**src/rtl/cycle_step_controller_pkg.sv**
```systemverilog
// Shared encodings for the run/step sequencer: command opcodes and FSM states.
package cycle_step_controller_pkg;

  localparam logic [1:0] CMD_STOP = 2'd0;
  localparam logic [1:0] CMD_RUN  = 2'd1;
  localparam logic [1:0] CMD_STEP = 2'd2;
  localparam logic [1:0] CMD_RSVD = 2'd3;

  typedef enum logic [1:0] {
    IDLE = 2'd0,
    RUN  = 2'd1,
    STEP = 2'd2
  } state_e;

endpackage

```
**src/rtl/step_down_counter.sv**
```systemverilog
// Loadable down-counter: load beats clear beats decrement; zero flag for the caller.
module step_down_counter #(
  parameter int unsigned Width = 16
) (
  input  logic             clk_i,
  input  logic             rst_ni,
  input  logic             load_i,
  input  logic [Width-1:0] load_value_i,
  input  logic             clear_i,
  input  logic             dec_i,
  output logic [Width-1:0] count_o,
  output logic             zero_o
);

  logic [Width-1:0] count_q, count_d;

  always_comb begin
    count_d = count_q;
    if (load_i) begin
      count_d = load_value_i;
    end else if (clear_i) begin
      count_d = '0;
    end else if (dec_i) begin
      count_d = count_q - Width'(1);
    end
  end

  always_ff @(posedge clk_i or negedge rst_ni) begin
    if (!rst_ni) begin
      count_q <= '0;
    end else begin
      count_q <= count_d;
    end
  end

  assign count_o = count_q;
  assign zero_o  = (count_q == '0);

endmodule

```
**src/rtl/cycle_step_controller.sv**
```systemverilog
// Run/step sequencer producing a registered clock_enable that free-runs, runs N cycles,
// or stops on command or external halt.
module cycle_step_controller
  import cycle_step_controller_pkg::*;
#(
  parameter int unsigned COUNT_WIDTH = 16
) (
  input  logic                   clock,
  input  logic                   reset_n,
  input  logic                   cmd_valid,
  output logic                   cmd_ready,
  input  logic [1:0]             cmd_op,
  input  logic [COUNT_WIDTH-1:0] cmd_count,
  input  logic                   halt_request,
  output logic                   clock_enable,
  output logic                   running,
  output logic                   done,
  output logic                   halted,
  output logic                   cmd_error,
  output logic [COUNT_WIDTH-1:0] steps_left,
  output logic [COUNT_WIDTH-1:0] cycle_count
);

  state_e state_q, state_d;
  logic clock_enable_q, clock_enable_d;
  logic done_q, done_d;
  logic halted_q, halted_d;
  logic cmd_error_q, cmd_error_d;
  logic [COUNT_WIDTH-1:0] cycle_count_q;

  logic cmd_stop, cmd_run, cmd_step, cmd_rsvd;
  logic end_op, end_halt;
  logic cnt_load, cnt_clear, cnt_dec, steps_zero;

  assign cmd_ready = 1'b1;
  assign cmd_stop  = cmd_valid && (cmd_op == CMD_STOP);
  assign cmd_run   = cmd_valid && (cmd_op == CMD_RUN);
  assign cmd_step  = cmd_valid && (cmd_op == CMD_STEP);
  assign cmd_rsvd  = cmd_valid && (cmd_op == CMD_RSVD);
  assign cnt_dec   = clock_enable_q && !steps_zero;

  step_down_counter #(
    .Width (COUNT_WIDTH)
  ) u_steps (
    .clk_i        (clock),
    .rst_ni       (reset_n),
    .load_i       (cnt_load),
    .load_value_i (cmd_count),
    .clear_i      (cnt_clear),
    .dec_i        (cnt_dec),
    .count_o      (steps_left),
    .zero_o       (steps_zero)
  );

  always_ff @(posedge clock or negedge reset_n) begin
    if (!reset_n) begin
      state_q        <= IDLE;
      clock_enable_q <= 1'b0;
      done_q         <= 1'b0;
      halted_q       <= 1'b0;
      cmd_error_q    <= 1'b0;
      cycle_count_q  <= '0;
    end else begin
      state_q        <= state_d;
      clock_enable_q <= clock_enable_d;
      done_q         <= done_d;
      halted_q       <= halted_d;
      cmd_error_q    <= cmd_error_d;
      cycle_count_q  <= cycle_count_q + COUNT_WIDTH'(clock_enable_q);
    end
  end

  // Halt outranks STOP, which outranks natural STEP completion; only one can end an op.
  always_comb begin
    state_d   = state_q;
    end_op    = 1'b0;
    end_halt  = 1'b0;
    cnt_load  = 1'b0;
    cnt_clear = 1'b0;
    unique case (state_q)
      IDLE: begin
        // Drops the value left behind by a halted STEP one cycle after done.
        cnt_clear = 1'b1;
        if (cmd_run) begin
          state_d = RUN;
        end else if (cmd_step) begin
          if (cmd_count == '0) begin
            end_op = 1'b1;
          end else begin
            state_d  = STEP;
            cnt_load = 1'b1;
          end
        end
      end
      RUN: begin
        if (halt_request) begin
          state_d  = IDLE;
          end_halt = 1'b1;
        end else if (cmd_stop) begin
          state_d = IDLE;
          end_op  = 1'b1;
        end
      end
      STEP: begin
        if (halt_request) begin
          state_d  = IDLE;
          end_halt = 1'b1;
        end else if (cmd_stop) begin
          state_d   = IDLE;
          end_op    = 1'b1;
          cnt_clear = 1'b1;
        end else if (steps_left == COUNT_WIDTH'(1)) begin
          state_d = IDLE;
          end_op  = 1'b1;
        end
      end
      default: state_d = IDLE;
    endcase
  end

  always_comb begin
    clock_enable_d = (state_d != IDLE);
    done_d         = end_op || end_halt;
    halted_d       = done_d ? end_halt : halted_q;
    cmd_error_d    = cmd_rsvd || ((state_q != IDLE) && (cmd_run || cmd_step));
  end

  assign clock_enable = clock_enable_q;
  assign running      = (state_q != IDLE);
  assign done         = done_q;
  assign halted       = halted_q;
  assign cmd_error    = cmd_error_q;
  assign cycle_count  = cycle_count_q;

endmodule
```
**config.mk**
```make
export PLATFORM = asap7
export DESIGN_NAME = cycle_step_controller
export DESIGN_NICKNAME = d
export VERILOG_FILES = /design/src/rtl/cycle_step_controller_pkg.sv /design/src/rtl/step_down_counter.sv /design/src/rtl/cycle_step_controller.sv
export SDC_FILE = /design/constraint.sdc
export NUM_CORES = 1
export LEC_CHECK = 0
export BUFFER_PORTS_ARGS = -buffer_cell BUFx2_ASAP7_75t_R
export CAP_MARGIN = 20
export CORE_MARGIN = 1.5
export CORE_UTILIZATION = 48
export CORNER = TC
export DETAILED_ROUTE_END_ITERATION = 10
export GPL_ROUTABILITY_DRIVEN = 0
export PLACE_DENSITY_LB_ADDON = 0.25
export SLEW_MARGIN = 25
export SYNTH_ARGS = -nofsm -noshare
export SYNTH_HDL_FRONTEND = slang
export SYNTH_HIERARCHICAL = 1
export SYNTH_MINIMUM_KEEP_SIZE = 0
export SYNTH_SLANG_ARGS = --single-unit
```
**constraint.sdc**
```tcl
# times in ps, capacitances in fF
create_clock -name clock -period 390 [get_ports clock]
set_input_delay 78 -clock clock [delete_from_list [all_inputs] [get_ports clock]]
set_output_delay 78 -clock clock [all_outputs]
set_load 0.5 [all_outputs]
```
After elaboration in Yosys (flattened, before gate mapping):

Index checks and enable logic that the tools add are counted.

* add/subtract/negate cells: 2
* reduce and logical (&&, ||, !) cells: 18
* multiplexer cells: 28
* equal/unequal tests: 6

Operators by type and width (number)
* 2-to-1 mux 16 bit: 3
* zero test 16 bit: 2
* adder 16 x 1 -> 16 bit: 1
* equality test 16 x 1 -> 1 bit, second input constant: 1
* 2-to-1 mux 2 bit: 8
* subtractor 16 x 1 -> 16 bit, second input constant: 1
* 2-to-1 mux 1 bit: 14
* equality test 2 bit, second input constant: 3
* logical AND 1 bit: 6
* case mux 2 bit (3 select lines): 1
* equality test 2 x 1 -> 1 bit, second input constant: 2
* zero test 2 bit: 2
* nonzero test 2 bit: 2
* logical OR 1 bit: 3
* case mux 1 bit (3 select lines): 1
* nonzero test 3 bit: 1
* case mux 1 bit (2 select lines): 1
* OR reduction 2 bit: 1
* zero test 1 bit: 1

* output and inout bits: 38
* input port bits: 22
* register bits: 38
* logic and storage cells: 61

Depth between registers and ports, before layout:

Gate-level depths: netlist of run 1.

* word-level depth: 7
* mapped depth: 8
* depth with buffers taken out: 8

By module:

Netlist of run 1, hierarchy kept.

By module, submodules not included
* cycle_step_controller: area each 17.423 µm², seq. area each 8.340 µm², times used 1, cells each 123
* step_down_counter: area each 15.878 µm², seq. area each 6.065 µm², times used 1, cells each 118

Worst setup path after synthesis of run 1:

OpenSTA, ideal clock, no wires.

* kind: register to register
* from: register clock_enable_q, in the netlist clock_enable
* to: register cycle_count_q[15], in the netlist cycle_count[15]
* setup slack: 61.3 ps
* library setup time: 23.9 ps
* cell stages (with the launch flop): 7
* period minus slack after synthesis: 328.7 ps
* data required time: 366.1 ps
* buffers on the path: 1
* arrival time: 304.8 ps
* path through: DFFASRHQNx1 OR5x1 BUFx3 OR4x1 OR4x1 OR4x1 XNOR2x1

* longest elaborated chain between the ends: 1

Ends and longest elaborated chain
* start: declaration: line cycle_step_controller.sv:25 `logic clock_enable_q, clock_enable_d;`
* start signal: assignment: line cycle_step_controller.sv:65 `clock_enable_q <= clock_enable_d;`
* adder 16 x 1 -> 16 bit: line cycle_step_controller.sv:69 `cycle_count_q <= cycle_count_q + COUNT_WIDTH'(clock_enable_q);`
* end signal: assignment: line cycle_step_controller.sv:69
* end: declaration: line cycle_step_controller.sv:29 `logic [COUNT_WIDTH-1:0] cycle_count_q;`

Every way passes these cells.
A chain may end at the register's enable or synchronous reset.

Worst setup path in the final report of run 1:

* from: register u_steps.count_q[5], in the netlist u_steps/count_o[5]
* to: register u_steps.count_q[3], in the netlist u_steps/count_o[3]

* longest elaborated chain between the ends: 4

Ends and longest elaborated chain
* start: declaration: line step_down_counter.sv:15 `logic [Width-1:0] count_q, count_d;`
* start signal: assignment: line step_down_counter.sv:32 `count_q <= count_d;`
* zero test 16 bit: line step_down_counter.sv:37 `assign zero_o = (count_q == '0);`
* via steps_zero: line cycle_step_controller.sv:33 `logic cnt_load, cnt_clear, cnt_dec, steps_zero;`
* zero test 1 bit: line cycle_step_controller.sv:40 `assign cnt_dec = clock_enable_q && !steps_zero;`
* logical AND 1 bit: line cycle_step_controller.sv:40
* via cnt_dec: line cycle_step_controller.sv:33
* nonzero test 3 bit (no line)

The timed path passes the listed nets, and every way through them passes these cells.

==> impl_metrics.yaml, run 1 <==
yosys:
  ys_warn_count: 33
  synth_area_leader_cell: "DFFASRHQNx1"
  avgSynthCellArea_um2: 0.138
  synth_area_um2: 33.3
  synthCells: 241
  yosysSeqAreaShare_pct: 43.3
  synth.distinct_cells: 35
  synth.area.top_cells: "DFFASRHQNx1 (43%), INVx1 (5.9%), XNOR2x2 (5.8%)"
  synth_seq_cells: 38
  synth.top_cell.area_share_pct: 43.3
run:
  maxCapViolations: 0
cts:
  insertion_delay_ps: 52
  cts_resized: 0
  cts_tree: "done"
  cts_buffers: 5
  cts_root_buf: "BUFx2"
  clock_sinks: 38
  cts_hold_buf: 0
  cts_buffer_depth: 2
  postCtsSetupRepairBufs: 0
  htree_levels: 2
  clkTransAtPathRegs_ps: 35
floorplanning:
  core_um2: 67.4
  io_pins: 60
  die_y_um: 11.3
  die-width_um: 11.3
  floorplan.initialDensity_pct: 49.4
  rows: 30
  die_area_um2: 128
sta:
  tightest_slew_ps: 170
  slew_headroom_pct: 46.8
  fin_worst_skew_ps: 5.15
  setup_violations: 0
  rsz0062_at_grt: "false"
  fmax_ghz: 2.86
  finalHoldViolCount: 0
  tns_ps: 0
  post-route-period-util_pct: 89.6
  slew_viol_final: 0
  period_needed_ps: 349
placement:
  dpl.hpwl_um: 571
  io_buffer_count: 58
final_layout:
  syn2layout_area_growth_pct: 24.9
  nFillCells: 382
  diodes: 0
  num-nets-final: 364
  drive_gt1_share_pct: 39.2
  utilization_pct: 61.8
setup_path:
  path_class: "reg2reg"
  rr_endpoint: "u_steps/count_o[3]"
  regToRegSetupSlack_ps: 41
  cp.arrival_ps: 397
  worstPathMaxFanout: 11
  worst-r2r-cell-count: 7
  startpoint_type: "flop"
  endpoint_kind: "flop"
  cp.required_ps: 438
  r2r_start: "u_steps/count_o[5]"
hold_path:
  hp-start: "cmd_count[1]"
  hp-class: "in2reg"
  hold_path_depth: 2
  worstHoldEndpoint: "u_steps/count_o[1]"
grt:
  grt_pass1_wl_um: 1140
  grt_pass1_vias: 2458
  grt_max_degree: 39
  grt_overflow: 0
  gr-usage-all-layers_pct: 6.95
power_and_ir_drop:
  p_leak_nw: 30.3
  p_total_mw: 0.570
  ir_worst_vdd_uv: 3940
  powerDensity_mw_per_mm2: 13700
routing:
  drt_iter0_markers: 43
  detail-route-antenna-nets: 0
  vias_per_cell: 6.36
  wl_um: 710
  wl_per_cell_um: 1.77
  vias: 2558
  drc: 0
  dr.pass1.iters: 2
outcome:
  status: "complete, no violations"
-- per-stage QoR --
step,instance area (um^2),cells,setup WS (ps),hold slack [ps]
after floorplan,34.9,278,61.3,56.8
after global placement,40.8,395,35.4,65.5
after detailed placement,40.8,395,29.0,66.0
after CTS,41.6,402,45.6,40.1
after global routing,41.6,402,34.4,37.6
final,41.6,402,40.7,41.1
-- sequential cells by signal, summed over array words and instances (netlist names) --
register,count
cycle_count,16
clock_enable,1
done,1
halted,1
u_steps/count_o,16
state_q,2
cmd_error,1
-- layer usage --
| layer | GRT usage [%] | up-vias | wire, um |
|---|---|---|---|
| M1 | - | 982 | - |
| M2 | 16.0 | 1346 | 275 |
| M3 | 12.8 | 192 | 315 |
| M4 | 3.22 | 38 | 89 |
| M5 | 2.18 | 0 | 30 |
| M6 | 0 | 0 | 0 |
| M7 | 0 | - | 0 |
-- layout by cell type, fill, tap and decap left out, types with 2 or more instances in the layout --
| master | Yosys | layout |
|---|---|---|
| AO22x1 | 4 | 4 |
| AND5x1 | 5 | 5 |
| OA22x2 | 4 | 4 |
| INVx1 | 45 | 45 |
| OR2x2 | 3 | 3 |
| AO32x1 | 5 | 5 |
| AND3x1 | 8 | 8 |
| OR5x1 | 5 | 5 |
| TIEHIx1 | 2 | 39 |
| OR3x1 | 10 | 10 |
| XNOR2x2 | 12 | 12 |
| NOR2x1 | 4 | 4 |
| XNOR2x1 | 3 | 3 |
| AO21x1 | 11 | 11 |
| OA211x2 | 3 | 3 |
| AOI21x1 | 5 | 5 |
| XOR2x2 | 2 | 2 |
| AND2x2 | 17 | 17 |
| OR4x1 | 9 | 9 |
| OAI21x1 | 4 | 4 |
| NAND2x1 | 7 | 7 |
| OA21x2 | 11 | 11 |
| BUFx2 | 7 | 63 |
| AND4x1 | 5 | 5 |
| DFFASRHQNx1 | 38 | 38 |
| AND4x2 | 3 | 3 |
| BUFx3 | 1 | 9 |
| BUFx10 | 0 | 2 |
-- cell families (layout without fill, tap and decap cells) --
logic type	after synthesis	count (layout)	share of synthesized area (%)
compound gates	49	49	16.4
fa+ha+maj	1	1	0.394
other cells	2	39	0.263
simple gates	79	79	22.9
buf+inv	55	119	8.49
flops	38	38	43.3
xor+xnor	17	17	8.32
-- synthesized netlist by cell type (all sizes together) --
library cell / number
INV: 45
DFFASRHQN: 38
AND2: 17
XNOR2: 15
AO21: 11
OA21: 11
OR3: 11
BUF: 10
AND3: 9
OR4: 9
AND4: 8
NAND2: 7
AO32: 6
AND5: 5
AO22: 5
AOI21: 5
OR5: 5
NOR2: 4
OA22: 4
OAI21: 4
OA211: 3
OR2: 3
TIEHI: 2
XOR2: 2
MAJ: 1
NAND3: 1
-- how the worst max path moves through the flow --
stage | slack [ps] | start | cells after the start | to
after floorplan | 61 | clock_enable | 6 | cycle_count[15]
after global placement | 35 | cmd_count[15] | 8 | u_steps/count_o[13]
after detailed placement | 29 | cmd_count[15] | 8 | u_steps/count_o[13]
after CTS | 46 | u_steps/count_o[5] | 7 | u_steps/count_o[3]
after global routing | 34 | u_steps/count_o[5] | 7 | u_steps/count_o[3]
final | 41 | u_steps/count_o[5] | 7 | u_steps/count_o[3]
-- area by class of cell --
cell class | instances | area, um^2 | share of cell area [%]
tie cells | 39 | 1.71 | 4.10
flip-flops and latches | 38 | 14.4 | 34.6
clock buffers | 7 | 0.773 | 1.86
repair buffers | 67 | 5.02 | 12.1
inverters | 45 | 1.97 | 4.73
well taps | 60 | 1.75 | 4.21
multi-input cells | 146 | 16.0 | 38.4
-- worst max-delay path, cell delays in order, from the launching register on --
cell and delay, ps:
DFFASRHQNx1 76, AND4x2 56, AND5x1 48, NOR2x1 40
AND3x1 38, NAND2x1 19, XNOR2x2 38, AO22x1 25
-- power by group --
group | switching, mW | internal (mW) | total [mW]
logic | 0.154 | 0.180 | 0.334
clock network | 0.0371 | 0.0345 | 0.0716
registers | 0.0289 | 0.135 | 0.164
total | 0.220 | 0.350 | 0.570
Power figures use the tool's default switching activity.
==> run 2: changes to the inputs <==
Settings changed: MAX_ROUTING_LAYER from default to M5, SKIP_LAST_GASP from default to 1, SLEW_MARGIN 25 to 20.
==> run 2 against run 1 <==
Effect of this change: setup slack worse by 2.2 ps; via count rose by 0.74%; sequential share of layout area rose by 0.13 points; cell count up 0.25%; die area stayed put; clock-buffer cell count shrank 2; routed wire length down 0.42%; clock skew rose by 1.3 ps; total power down 2.4%; combinational power about the same; global-route usage rose by 2.1 points; flip-flop and latch count is the same; critical path type unchanged; largest cell class unchanged.
==> impl_metrics.yaml, run 2 (synthesis results as in run 1) <==
sta:
  period_needed_ps: 351
  fmax_ghz: 2.85
  post-route-period-util_pct: 90.1
  fin_ws_ps: 38.5
  slew_viol_final: 0
  tns_ps: 0
  slew_headroom_pct: 46.6
  tightest_slew_ps: 171
  rsz0062_at_grt: "false"
  setup_violations: 0
  finalHoldViolCount: 0
  fin_worst_skew_ps: 6.43
  whs_ps: 35.0
setup_path:
  startpoint_type: "flop"
  crit_end: "u_steps/count_o[15]"
  cp.required_ps: 428
  rr_endpoint: "u_steps/count_o[15]"
  path_class: "reg2reg"
  endpoint_kind: "flop"
  worstPathMaxFanout: 11
  startpoint: "u_steps/count_o[5]"
  r2r_start: "u_steps/count_o[5]"
  regToRegSetupSlack_ps: 39
  worst-r2r-cell-count: 7
  cp.arrival_ps: 390
routing:
  drc: 0
  route.m3.wl_um: 310
  wl_um: 707
  vias: 2577
  wl_m4_um: 71
  drt_iter0_markers: 67
  dr.pass1.iters: 2
  detail-route-antenna-nets: 0
  wl_m2_um: 288
  vias_per_cell: 6.39
  wl_per_cell_um: 1.75
cts:
  cts_root_buf: "BUFx2"
  cts_buffer_depth: 2
  cts_resized: 0
  insertion_delay_ps: 56
  postCtsSetupRepairBufs: 0
  clkTransAtPathRegs_ps: 40
  htree_levels: 2
  cts_buffers: 5
  cts_tree: "done"
  clock_sinks: 38
  cts_hold_buf: 0
floorplanning:
  rows: 30
  floorplan.initialDensity_pct: 49.4
  die-width_um: 11.3
  die_area_um2: 128
  die_y_um: 11.3
  core_um2: 67.4
  io_pins: 60
grt:
  grt_max_degree: 39
  grt_overflow: 0
  grt_pass1_vias: 2388
  grt_pass1_wl_um: 1130
  gr-usage-all-layers_pct: 9.02
placement:
  post-place-ws_ps: 29.2
  io_buffer_count: 58
  dpl.hpwl_um: 575
power_and_ir_drop:
  p_leak_nw: 30.0
  ir_worst_vdd_uv: 3020
  powerDensity_mw_per_mm2: 13400
  p_total_mw: 0.556
final_layout:
  diodes: 0
  drive_gt1_share_pct: 39.4
  layout_commonest_cell: "BUFx2"
  nFillCells: 374
  regArea_um2: 14.4
  syn2layout_area_growth_pct: 24.4
  multi_input_area_um2: 16.0
  final_cell_mix: "BUFx2 (63), INVx1 (45), TIEHIx1 (39), DFFASRHQNx1 (38), AND2x2 (17)"
  utilization_pct: 61.5
  num-nets-final: 364
run:
  maxCapViolations: 0
hold_path:
  hp-class: "in2reg"
  hold_path_depth: 2
outcome:
  status: "complete, no violations"
[run 2: changes by cell type in the layout (fill, tap and decap cells not counted), sizes merged]
cell | before | now
INV | 45 | 48
BUF | 74 | 72
[run 2: layer usage]
metal | GRT usage (%) | share of wire, % | vias up
M4 | 2.20 | 10 | 31
M3 | 12.5 | 44 | 161
M5 | 2.54 | 5.1 | 0
M7 | - | 0 | -
M2 | 16.9 | 41 | 1402
M6 | - | 0 | 0
M1 | - | - | 983
[run 2: cell type report]
cell class | count | area share [%]
multi-input combinational | 146 | 38.6
sequential | 38 | 34.8
timing repair buffer | 67 | 12.1
inverter | 45 | 4.75
tap | 60 | 4.22
tie | 39 | 4.12
clock buffer | 5 | 0.880
clock inverter | 3 | 0.598
[run 2: worst min-delay path by stage]
| stage | startpoint | to | slack (ps) |
|---|---|---|---|
| 6_report | cmd_count[1] | u_steps/count_o[1] | 35 |
| 5_1_grt | cmd_count[2] | u_steps/count_o[2] | 33 |
| 4_1_cts | cmd_count[1] | u_steps/count_o[1] | 34 |
| 3_5_place_dp | cycle_count[15] | cycle_count[15] | 66 |
| 3_3_place_gp | cycle_count[15] | cycle_count[15] | 65 |
| 2_1_floorplan | reset_n | clock_enable | 57 |
[run 2: stage by stage]
stage / cell area, um^2 / cells
CTS: 41.4 / 403
finish: 41.4 / 403
global placement: 40.8 / 395
floorplan: 34.9 / 278
detailed placement: 40.8 / 395
global route: 41.4 / 403
[run 2: worst max-delay path, cell delays in order, from the launching register on]
cell and delay (ps):
DFFASRHQNx1 78, AND4x2 56, AND5x1 46, NOR2x1 39, BUFx3 36, AND4x2 26
NAND3x1 19, AO32x2 30
[run 2: where the power goes]
part	total, mW	switching, mW	leakage, nW	internal (mW)
combinational	0.333	0.153	23.5	0.181
clock	0.0590	0.0421	0.622	0.0169
sequential	0.164	0.0290	5.84	0.135
total	0.556	0.224	30.0	0.332
==> run 3: changes to the inputs <==
Settings changed: BUFFER_PORTS_ARGS -buffer_cell BUFx2_ASAP7_75t_R to default, CORE_ASPECT_RATIO from default to 1.25, DONT_BUFFER_PORTS from default to 1.
Clock period 390 ps to 410 ps, I/O delays scaled along.
==> run 3 against run 2 <==
Effect of this change: design area fell by 10%; cell count down 13%; critical path depth stayed put; highest routed layer unchanged; clock skew decreased by 1.4 ps; utilization down 6.6 points; clock power grew 22%; total power decreased by 9.9%; setup slack improved by 12 ps; combinational power shrank 19%; sequential share of layout area grew 3.8 points.
==> impl_metrics.yaml, run 3 (synthesis results as in run 1) <==
floorplanning:
  io_pins: 60
  rows: 34
  core_um2: 67.9
  die-width_um: 10.4
  die_y_um: 12.3
  die_area_um2: 129
  floorplan.initialDensity_pct: 49.0
cts:
  cts_hold_buf: 1
  cts_root_buf: "BUFx2"
  cts_resized: 0
  htree_levels: 2
  cts_tree: "done"
  cts_buffers: 5
  cts_buffer_depth: 2
  insertion_delay_ps: 54
  postCtsSetupRepairBufs: 0
  clkTransAtPathRegs_ps: 37
  clock_sinks: 38
power_and_ir_drop:
  powerDensity_mw_per_mm2: 13400
  p_leak_nw: 24.5
  ir_worst_vdd_uv: 2490
setup_path:
  worstPathMaxFanout: 12
  startpoint: "u_steps/count_o[4]"
  rr_endpoint: "u_steps/count_o[3]"
  cp.arrival_ps: 410
  startpoint_type: "flop"
  r2r_start: "u_steps/count_o[4]"
  cp_cell_sequence: "AND4x2 > AND5x1 > NOR2x1 > AND3x1 > NAND2x1 > XNOR2x2 > AO22x1"
  endpoint_kind: "flop"
  critical_path_buf_inv_count: 0
  slowest_delay_ps: 86
  critPathSlowestCell: "DFFASRHQNx1"
  regToRegSetupSlack_ps: 51
  crit_family: "simple AND/OR/NAND/NOR gates"
  path_class: "reg2reg"
  cp.required_ps: 460
  worst-r2r-cell-count: 7
final_layout:
  regArea_um2: 14.4
  diodes: 0
  drive_gt1_share_pct: 26.0
  syn2layout_area_growth_pct: 12.0
  nFillCells: 369
  final_cell_mix: "INVx1 (45), TIEHIx1 (39), DFFASRHQNx1 (38), AND2x2 (17), XNOR2x2 (12)"
  num-nets-final: 302
  utilization_pct: 54.9
  layout_commonest_cell: "INVx1"
  multi_input_area_um2: 16.0
placement:
  io_buffer_count: 0
  dpl.hpwl_um: 535
  post-place-ws_ps: 49.7
grt:
  grt_overflow: 0
  grt_max_degree: 39
  grt_pass1_wl_um: 1060
  grt_pass1_vias: 2138
  gr-usage-all-layers_pct: 8.35
sta:
  slew_headroom_pct: 47.8
  slew_viol_final: 0
  fin_ws_ps: 50.7
  rsz0062_at_grt: "false"
  post-route-period-util_pct: 87.6
  fin_worst_skew_ps: 5.02
  fmax_ghz: 2.78
  setup_violations: 0
  finalHoldViolCount: 0
  period_needed_ps: 359
  tns_ps: 0
  tightest_slew_ps: 167
routing:
  drc: 0
  vias: 2314
  dr.pass1.iters: 2
  wl_um: 683
  vias_per_cell: 6.63
  wl_per_cell_um: 1.96
  detail-route-antenna-nets: 0
  drt_iter0_markers: 82
hold_path:
  worstHoldEndpoint: "cmd_error"
  hp-start: "cmd_valid"
  hp-class: "in2reg"
  hold_path_depth: 1
outcome:
  status: "complete, no violations"
run:
  maxCapViolations: 0
==> run 3: cell count changes in the layout (fill, tap and decap cells not counted), sizes merged <==
cell,delta
BUF,-60
INV,-2
==> run 3: worst reg2reg max path: stages, from the launching register on <==
cell and delay [ps]:
DFFASRHQNx1 86, AND4x2 61, AND5x1 47, NOR2x1 40, AND3x1 41, NAND2x1 18
XNOR2x2 38, AO22x1 25
==> run 3: stage by stage <==
step / instances / hold WS (ps) / instance area (um^2) / total power, mW
final: 349 / 22.9 / 37.3 / 0.501
after global placement: 340 / 61.6 / 36.4 / 0.429
after detailed placement: 340 / 61.5 / 36.4 / 0.430
after CTS: 349 / 21.8 / 37.3 / 0.503
after global routing: 349 / 18.8 / 37.3 / 0.521
after floorplan: 278 / 60.8 / 34.9 / 0.404
==> run 3: worst max-delay path by stage <==
stage,to,cells after the start,slack [ps]
2_1_floorplan,u_steps/count_o[13],7,78
3_3_place_gp,u_steps/count_o[5],7,56
3_5_place_dp,u_steps/count_o[5],7,50
4_1_cts,u_steps/count_o[3],7,56
5_1_grt,u_steps/count_o[3],7,47
6_report,u_steps/count_o[3],7,51
==> run 3: cell type report <==
type                       count  share of cell area (%)
inverter                      45                    5.28
timing repair buffer           5                    1.13
multi-input combinational    146                    42.8
clock inverter                 1                   0.195
tap                           68                    5.31
clock buffer                   7                    2.07
sequential                    38                    38.6
tie                           39                    4.57
==> run 3: report_power, final <==
group	leakage [nW]	switching [mW]	internal, mW	total (mW)
clock network	1.03	0.0379	0.0338	0.0717
registers	5.84	0.0320	0.128	0.160
logic	17.6	0.129	0.140	0.269
total	24.5	0.199	0.302	0.501
==> run 3: per-layer routing <==
metal  vias to the layer above  track usage [%]  routed length (um)
M1                         858                -                   -
M2                        1276             11.8                 225
M3                         141             13.4                 328
M4                          39             3.09                  76
M5                           0             3.09                  53
M6                           0                -                   0
M7                           -                -                   0
